[src/rtl/vscpu_mem_responder.sv]
// vscpu_mem_responder: arbitrates CPU word requests and host Wishbone
// requests onto one single-port SRAM with a configurable read latency.
module vscpu_mem_responder #(
  parameter int DEPTH   = 1024,
  parameter int SRAM_AW = 10,
  parameter int RD_LAT  = 1
) (
  input  logic               clk,
  input  logic               rst,
  // CPU side
  input  logic               mem_ctrl_req,
  input  logic               mem_ctrl_we,
  input  logic [13:0]        mem_ctrl_addr,
  input  logic [31:0]        mem_ctrl_in,
  output logic [31:0]        mem_ctrl_out,
  output logic               mem_ctrl_vld,
  // Host Wishbone side
  input  logic               wb_cyc_i,
  input  logic               wb_stb_i,
  input  logic               wb_we_i,
  input  logic [3:0]         wb_sel_i,
  input  logic [13:0]        wb_adr_i,
  input  logic [31:0]        wb_dat_i,
  output logic [31:0]        wb_dat_o,
  output logic               wb_ack_o,
  // SRAM port
  output logic               sram_csb0,
  output logic               sram_web0,
  output logic [3:0]         sram_wmask0,
  output logic [SRAM_AW-1:0] sram_addr0,
  output logic [31:0]        sram_din0,
  input  logic [31:0]        sram_dout0,
  output logic               busy
);

  typedef enum logic [1:0] {ST_IDLE, ST_ISSUE, ST_WAIT, ST_RESP} state_t;

  localparam logic [14:0] LP_DEPTH    = 15'(DEPTH);
  localparam logic [1:0]  LP_LAT_LAST = 2'(RD_LAT - 1);

  state_t      r_state;
  logic        r_cpu_armed;
  logic        r_host_armed;
  logic        r_host_gnt;
  logic        r_we;
  logic        r_oor;
  logic [1:0]  r_lat_cnt;

  logic        w_host_req;
  logic        w_cpu_pend;
  logic        w_host_pend;
  logic        w_sel_we;
  logic [13:0] w_sel_addr;
  logic [31:0] w_sel_din;
  logic [3:0]  w_sel_mask;
  logic        w_sel_oor;

  assign w_host_req  = wb_cyc_i & wb_stb_i;
  assign w_cpu_pend  = mem_ctrl_req & r_cpu_armed;
  assign w_host_pend = w_host_req & r_host_armed;

  // Host has priority, so the selected request is the host one whenever it is pending
  assign w_sel_we   = w_host_pend ? wb_we_i  : mem_ctrl_we;
  assign w_sel_addr = w_host_pend ? wb_adr_i : mem_ctrl_addr;
  assign w_sel_din  = w_host_pend ? wb_dat_i : mem_ctrl_in;
  assign w_sel_mask = w_host_pend ? wb_sel_i : 4'hF;
  assign w_sel_oor  = ({1'b0, w_sel_addr} >= LP_DEPTH);

  assign busy = (r_state != ST_IDLE);

  // Arbitration, SRAM sequencing, response pulses and re-arm tracking
  always_ff @(posedge clk) begin
    if (rst) begin
      r_state      <= ST_IDLE;
      r_cpu_armed  <= 1'b1;
      r_host_armed <= 1'b1;
      r_host_gnt   <= 1'b0;
      r_we         <= 1'b0;
      r_oor        <= 1'b0;
      r_lat_cnt    <= '0;
      mem_ctrl_vld <= 1'b0;
      wb_ack_o     <= 1'b0;
      mem_ctrl_out <= '0;
      wb_dat_o     <= '0;
      sram_csb0    <= 1'b1;
      sram_web0    <= 1'b1;
      sram_wmask0  <= '0;
      sram_addr0   <= '0;
      sram_din0    <= '0;
    end else begin
      mem_ctrl_vld <= 1'b0;
      wb_ack_o     <= 1'b0;
      if (!mem_ctrl_req) r_cpu_armed  <= 1'b1;
      if (!w_host_req)   r_host_armed <= 1'b1;

      case (r_state)
        ST_IDLE: begin
          if (w_host_pend || w_cpu_pend) begin
            r_host_gnt <= w_host_pend;
            r_we       <= w_sel_we;
            r_oor      <= w_sel_oor;
            // The SRAM port registers double as the address/data latch
            if (!w_sel_oor) begin
              sram_csb0   <= 1'b0;
              sram_web0   <= ~w_sel_we;
              sram_wmask0 <= w_sel_mask;
              sram_addr0  <= w_sel_addr[SRAM_AW-1:0];
              sram_din0   <= w_sel_din;
            end
            r_state <= ST_ISSUE;
          end
        end

        ST_ISSUE: begin
          sram_csb0   <= 1'b1;
          sram_web0   <= 1'b1;
          sram_wmask0 <= '0;
          r_lat_cnt   <= '0;
          if (!r_oor && !r_we) begin
            r_state <= ST_WAIT;
          end else begin
            r_state <= ST_RESP;
            if (r_host_gnt) wb_ack_o     <= 1'b1;
            else            mem_ctrl_vld <= 1'b1;
            if (!r_we) begin
              if (r_host_gnt) wb_dat_o     <= '0;
              else            mem_ctrl_out <= '0;
            end
          end
        end

        ST_WAIT: begin
          if (r_lat_cnt == LP_LAT_LAST) begin
            r_state <= ST_RESP;
            if (r_host_gnt) begin
              wb_ack_o <= 1'b1;
              wb_dat_o <= sram_dout0;
            end else begin
              mem_ctrl_vld <= 1'b1;
              mem_ctrl_out <= sram_dout0;
            end
          end else begin
            r_lat_cnt <= r_lat_cnt + 2'd1;
          end
        end

        ST_RESP: begin
          r_state <= ST_IDLE;
          // A request already dropped by now keeps its source armed
          if (r_host_gnt) begin
            if (w_host_req) r_host_armed <= 1'b0;
          end else begin
            if (mem_ctrl_req) r_cpu_armed <= 1'b0;
          end
        end

        default: r_state <= ST_IDLE;
      endcase
    end
  end

endmodule

[config.mk]
export PLATFORM = ihp-sg13g2
export DESIGN_NAME = vscpu_mem_responder
export DESIGN_NICKNAME = d
export VERILOG_FILES = /design/src/rtl/vscpu_mem_responder.sv
export SDC_FILE = /design/constraint.sdc
export NUM_CORES = 1
export LEC_CHECK = 0
export BUFFER_PORTS_ARGS = -buffer_cell sg13g2_buf_2
export CORE_ASPECT_RATIO = 2
export CORE_MARGIN = 24
export CORE_UTILIZATION = 52
export DETAILED_ROUTE_END_ITERATION = 16
export GPL_TIMING_DRIVEN = 0
export PLACE_DENSITY_LB_ADDON = 0.12
export SLEW_MARGIN = 20
export SYNTH_ARGS = -nofsm -noshare
export SYNTH_HDL_FRONTEND = slang
export SYNTH_SLANG_ARGS = --single-unit
[constraint.sdc]
create_clock -name clk -period 1.6 [get_ports clk]
set_input_delay 0.16 -clock clk [delete_from_list [all_inputs] [get_ports clk]]
set_output_delay 0.16 -clock clk [all_outputs]
set_load 0.005 [all_outputs]
# Word level (Yosys, flattened, before mapping)
# Index checks and enable logic that the tools add are counted.
[totals] out_inout_bits=115 reg_bits=123 elab_cells=99 inputBits=135
[op_classes] n_mux=47 reduce_logical=16 eq_ne=13 bitwise_logic=5 n_addsub=1 magnitude_cmp=1
[op_table] op="32-bit 2-to-1 mux" count=11
[op_table] op="32-bit one-hot mux with 2 select lines" count=2
[op_table] op="1-bit 2-to-1 mux" count=20
[op_table] op="2-bit != test, second input constant" count=10
[op_table] op="14-bit by 11-bit greater-or-equal comparator with 1-bit output, second input constant" count=1
[op_table] op="14-bit 2-to-1 mux" count=1
[op_table] op="4-bit 2-to-1 mux" count=3
[op_table] op="6-bit AND reduction" count=2
[op_table] op="1-bit one-hot mux with 2 select lines" count=4
[op_table] op="2-bit one-hot mux with 4 select lines" count=1
[op_table] op="4-bit one-hot mux with 2 select lines" count=1
[op_table] op="2-bit 2-to-1 mux" count=3
[op_table] op="2-bit AND reduction" count=3
[op_table] op="3-bit AND reduction" count=2
[op_table] op="2-bit nonzero test" count=3
[op_table] op="2-bit == test, second input constant" count=2
[op_table] op="2-bit logical NOT" count=2
[op_table] op="2-bit one-hot mux with 2 select lines" count=1
[op_table] op="1-bit bitwise AND" count=3
[op_table] op="2-bit by 1-bit adder with 2-bit output, second input constant" count=1
[op_table] op="2-bit by 1-bit == test with 1-bit output, second input constant" count=1
[op_table] op="1-bit logical NOT" count=2
[op_table] op="1-bit inverter" count=2
[op_table] op="1-bit logical AND" count=1
[op_table] op="1-bit logical OR" count=1

# Longest topological paths before layout
[depth] depth_word=7 ltp_mapped=8 ltp_nobuf=4

# Worst setup path after synthesis
# OpenSTA, ideal clock, no wires.
[synth_path] path_kind="flip-flop to flip-flop" start="reg r_state[0]" end="reg sram_addr0[4]" period_less_slack_ns=1.104 path_stages_with_launch=9 required_ns=1.474 t_arrival_ns=0.978 n_path_buf=4 setup_ns=0.126 setup_slack_ns=0.496 path_cell_list="dfrbpq_1 -> buf_8 -> or2_1 -> buf_4 -> or4_1 -> buf_4 -> buf_8 -> a221oi_1 -> nor3_1"
[synth_via] elab_chain_len=2
[synth_rtl] item="from (decl)" line="41" text="state_t r_state;"
[synth_rtl] item="from (signal assigned)" line="74" text="r_state <= ST_IDLE;"
[synth_rtl] item="from (signal assigned)" line="110" text="r_state <= ST_ISSUE;"
[synth_rtl] item="from (signal assigned)" line="120" text="r_state <= ST_WAIT;"
[synth_rtl] item="2-bit logical NOT" line="96" text="case (r_state)"
[synth_rtl] item="3-bit AND reduction (no source line)"
[synth_rtl] item="to (signal assigned)" line="107" text="sram_addr0 <= w_sel_addr[SRAM_AW-1:0];"
[synth_rtl] item="to (decl)" line="30" text="output logic [SRAM_AW-1:0] sram_addr0,"
# Every way passes these cells.
# A chain may end at the register's enable or synchronous reset.

# Worst setup path in the final report
[layout_path] start="reg r_state[1]" end="reg wb_dat_o[30]"
[layout_via] elab_chain_len=3 word_cells_on_any_way=10 classes_between="7 x eq/ne; 1 x mux; 2 x reduce/logical"
[layout_rtl] item="2-bit == test or 2-bit by 1-bit == test with 1-bit output (tied branches)" line="96"
[layout_rtl] item="2-bit != test (no source line) or 2-bit nonzero test (tied branches)"
[layout_rtl] item="6-bit AND reduction (no source line)"
[layout_rtl] item="to (signal assigned)" line="137" text="wb_dat_o <= sram_dout0;"
[layout_rtl] item="to (decl)" line="24" text="output logic [31:0] wb_dat_o,"
# Several ways; a longest one is shown, not always the timed one.

==> flow_metrics.env <==
export IMPL_yosysTopAreaCellShare_pct=51.6
export IMPL_synth_mux_area_share_pct=0.311
export IMPL_antenna_left=0
export IMPL_synthToLayoutAreaGrowth_pct=45.9
export IMPL_root_buffer="buf_8"
export IMPL_grt_start_max_net_pins=17
export IMPL_skew_ps=8.81
export IMPL_top_layer="Metal5"
export IMPL_drv_fanout=1
export IMPL_cts_setup_buffers=0
export IMPL_grt_pass1_vias=6990
export IMPL_required_ps=1830
export IMPL_wl_metal3_microns=15100
export IMPL_min_period_ps=1520
export IMPL_synth_distinct_cells=30
export IMPL_critical_path_most_common_cell="buf_1"
export IMPL_setup_ws_ps=75.5
export IMPL_die_area_sq_um=40000
export IMPL_wl_metal2_microns=17900
export IMPL_syn_area_per_cell_sq_um=17.3
export IMPL_antenna_found_initial=0
export IMPL_synth_cells=676
export IMPL_synth_main_ff_cell="dfrbpq_1"
export IMPL_yosysSeqAreaShare_pct=51.6
export IMPL_synthTopCellsByArea="dfrbpq_1, or4_1, nor3_1, a221oi_1, o21ai_1"
export IMPL_taps=0
export IMPL_io_buffers=248
export IMPL_final_period_utilization_pct=95.3
export IMPL_stdcell_area_sq_um=17000
export IMPL_worstPathArrival_ps=1760
export IMPL_cts_buffers=49
export IMPL_wl_metal4_microns=2120
export IMPL_relSlewSlack_pct=90.2
export IMPL_hold_path_class="input pin to flip-flop"
export IMPL_drc=0
export IMPL_status="finished, violations left"
export IMPL_synth_most_common_cell="dfrbpq_1"
export IMPL_final_cells=1181
export IMPL_end_kind="flip-flop"
export IMPL_clk_pin_slew_ps=20
export IMPL_cts_buffer_depth=3
export IMPL_cp_slowest_cell="or4_1"
export IMPL_vdd_drop_max_v=0.00856
export IMPL_dp_cells=1120
export IMPL_max_stage_delay_ps=220
export IMPL_drt_iter0_drc=643
export IMPL_wl_per_cell_microns=29.8
export IMPL_nNetsFinal=1313
export IMPL_grt_ovfl_total=0
export IMPL_coreArea_sq_um=22000
export IMPL_powerDensity_nw_per_um2=548
export IMPL_synth_area_leader_cell="dfrbpq_1"
export IMPL_insertion_delay_ps=360
export IMPL_die_width_microns=154
export IMPL_pre_cts_ws_ps=-32.2
export IMPL_setup_violations=0
export IMPL_crit_type="flip-flop to flip-flop"
export IMPL_slew_viol_final=0
export IMPL_nFillCells=993
export IMPL_crit_chain="buf_4 > buf_2 > nand2b_1 > buf_1 > buf_4 > buf_1 > buf_1 > buf_1 > or4_1 > a21oi_1"
export IMPL_synth_xor_area_share_pct=0
export IMPL_synth_compound_area_share_pct=17.1
export IMPL_start_util_pct=53.2
export IMPL_failed_checks="max-fanout violations"
export IMPL_rows=55
export IMPL_drive_above_1_share_pct=30.5
export IMPL_fmax_mhz=656
export IMPL_io_pin_count=250
export IMPL_clock_sinks=123
export IMPL_grt_pass1_wl_microns=52000
export IMPL_synth_simple_gate_area_share_pct=21.3
export IMPL_dp_hpwl_microns=28900
export IMPL_ys_ff_latch=123
export IMPL_cts_tree="done"
export IMPL_netlist_area_sq_um=11700
export IMPL_worstMarginPinSlew_ps=245
export IMPL_hold_viol=0
export IMPL_dr_pass1_iters=5
export IMPL_diodes=0
export IMPL_crit_fanout=8
export IMPL_die_y_microns=260
export IMPL_yosysWarnings=1
export IMPL_synth_common_cells="dfrbpq_1, nor3_1, o21ai_1, a21oi_1, or4_1"
export IMPL_synth_comb_area_leader="simple AND/OR/NAND/NOR gates"
export IMPL_vias=7021
export IMPL_routabilityCongestion=0.610
export IMPL_fin_tns_setup_ps=0
export IMPL_maxCapViolations=0
export IMPL_grt_usage_pct=11.8
export IMPL_drt_total_wl_microns=35200
export IMPL_viasPerCell=5.94
export IMPL_critPathLaunchType="flip-flop"
export IMPL_htree_levels=5
export IMPL_leakagePower_nw=429
export IMPL_place_area_sq_um=15300
## what timing repair did
item                                    CTS  global route
resized for setup                         7            10
hold buffers                              7             0
endpoints found under the setup margin   38            88
pin swaps                                 0             0
endpoints found under the hold margin     6             0
## metal layers
metal / track usage, % / up-vias
Metal5: 0 / -
Metal4: 0.604 / 10
Metal3: 17.4 / 308
Metal2: 30.7 / 3229
Metal1: - / 3474
## stage by stage
| stage | total power (W) | util, % | hold slack (ps) |
|---|---|---|---|
| floorplan | 0.00476 | - | 242 |
| global placement | 0.00506 | 67.4 | 293 |
| detailed placement | 0.00516 | 69.9 | 297 |
| CTS | 0.00931 | 77.4 | 20.1 |
| global route | 0.00958 | 77.5 | 23.0 |
| finish | 0.00932 | 77.5 | 34.9 |
## state kept, by name, summed over array words and instances (netlist names)
| name | cells |
|---|---|
| wb_ack_o | 1 |
| r_we | 1 |
| wb_dat_o | 32 |
| sram_wmask0 | 4 |
| sram_web0 | 1 |
| sram_addr0 | 10 |
| r_host_armed | 1 |
| mem_ctrl_vld | 1 |
| sram_csb0 | 1 |
| r_oor | 1 |
| mem_ctrl_out | 32 |
| r_state | 2 |
| r_cpu_armed | 1 |
| sram_din0 | 32 |
| r_host_gnt | 1 |
| r_lat_cnt | 2 |
## worst max-delay path: cells and delay by family, from the launching register on
family,cells,cell delay (ps)
compound gates,1,80
buf+inv,7,840
flops,1,190
simple gates,2,290
## power by group
| part | switching, W | internal, W | total (W) |
|---|---|---|---|
| clock | 0.00118 | 0.00297 | 0.00415 |
| sequential | 0.0000272 | 0.00426 | 0.00428 |
| combinational | 0.000528 | 0.000361 | 0.000889 |
| total | 0.00174 | 0.00758 | 0.00932 |
## cells in the final DEF (no fill, tap or decap)
| cell type | instances |
|---|---|
| a21o_1 | 1 |
| a21oi_1 | 69 |
| a21oi_2 | 1 |
| a221oi_1 | 47 |
| a22oi_1 | 2 |
| and2_1 | 43 |
| and3_1 | 2 |
| and4_1 | 1 |
| buf_1 | 98 |
| buf_16 | 16 |
| buf_2 | 286 |
| buf_4 | 12 |
| buf_8 | 42 |
| dfrbpq_1 | 123 |
| dlygate4sd3_1 | 7 |
| inv_1 | 50 |
| mux2_1 | 2 |
| nand2_1 | 5 |
| nand2b_1 | 4 |
| nand3_1 | 3 |
| nand4_1 | 1 |
| nor2_1 | 5 |
| nor2b_1 | 3 |
| nor2b_2 | 1 |
| nor3_1 | 90 |
| nor3_2 | 1 |
| nor4_1 | 1 |
| nor4_2 | 1 |
| o21ai_1 | 70 |
| or2_1 | 3 |
| or3_1 | 1 |
| or4_1 | 67 |
| tiehi | 123 |
## worst paths after layout
check,from,endpoint,slack [ps],cells past startpoint
max,r_state[1],wb_dat_o[30],80,10
min,wb_adr_i[4],sram_addr0[4],30,3
max reg2reg,r_state[1],wb_dat_o[30],80,10
min reg2reg,wb_dat_o[13],wb_dat_o[13],300,2
## layout make-up
class	count	area, sq um	share of cell area, %
clock buffers	49	1500	8.84
tie cells	123	893	5.24
inverters	45	245	1.44
plain buffers	83	878	5.16
repair buffers	329	2930	17.2
clock inverters	5	27.2	0.160
multi-input cells	424	4520	26.6
flip-flops and latches	123	6030	35.4
## cell families (layout without fill, tap and decap cells)
family | Yosys count | in the layout
and+or+nand+nor | 232 | 232
AOI/OAI and AO/OA | 190 | 190
buffers and inverters | 128 | 511
DFF | 123 | 123
muxes | 2 | 2
other | 1 | 123
(Power assumes the default switching activity.)
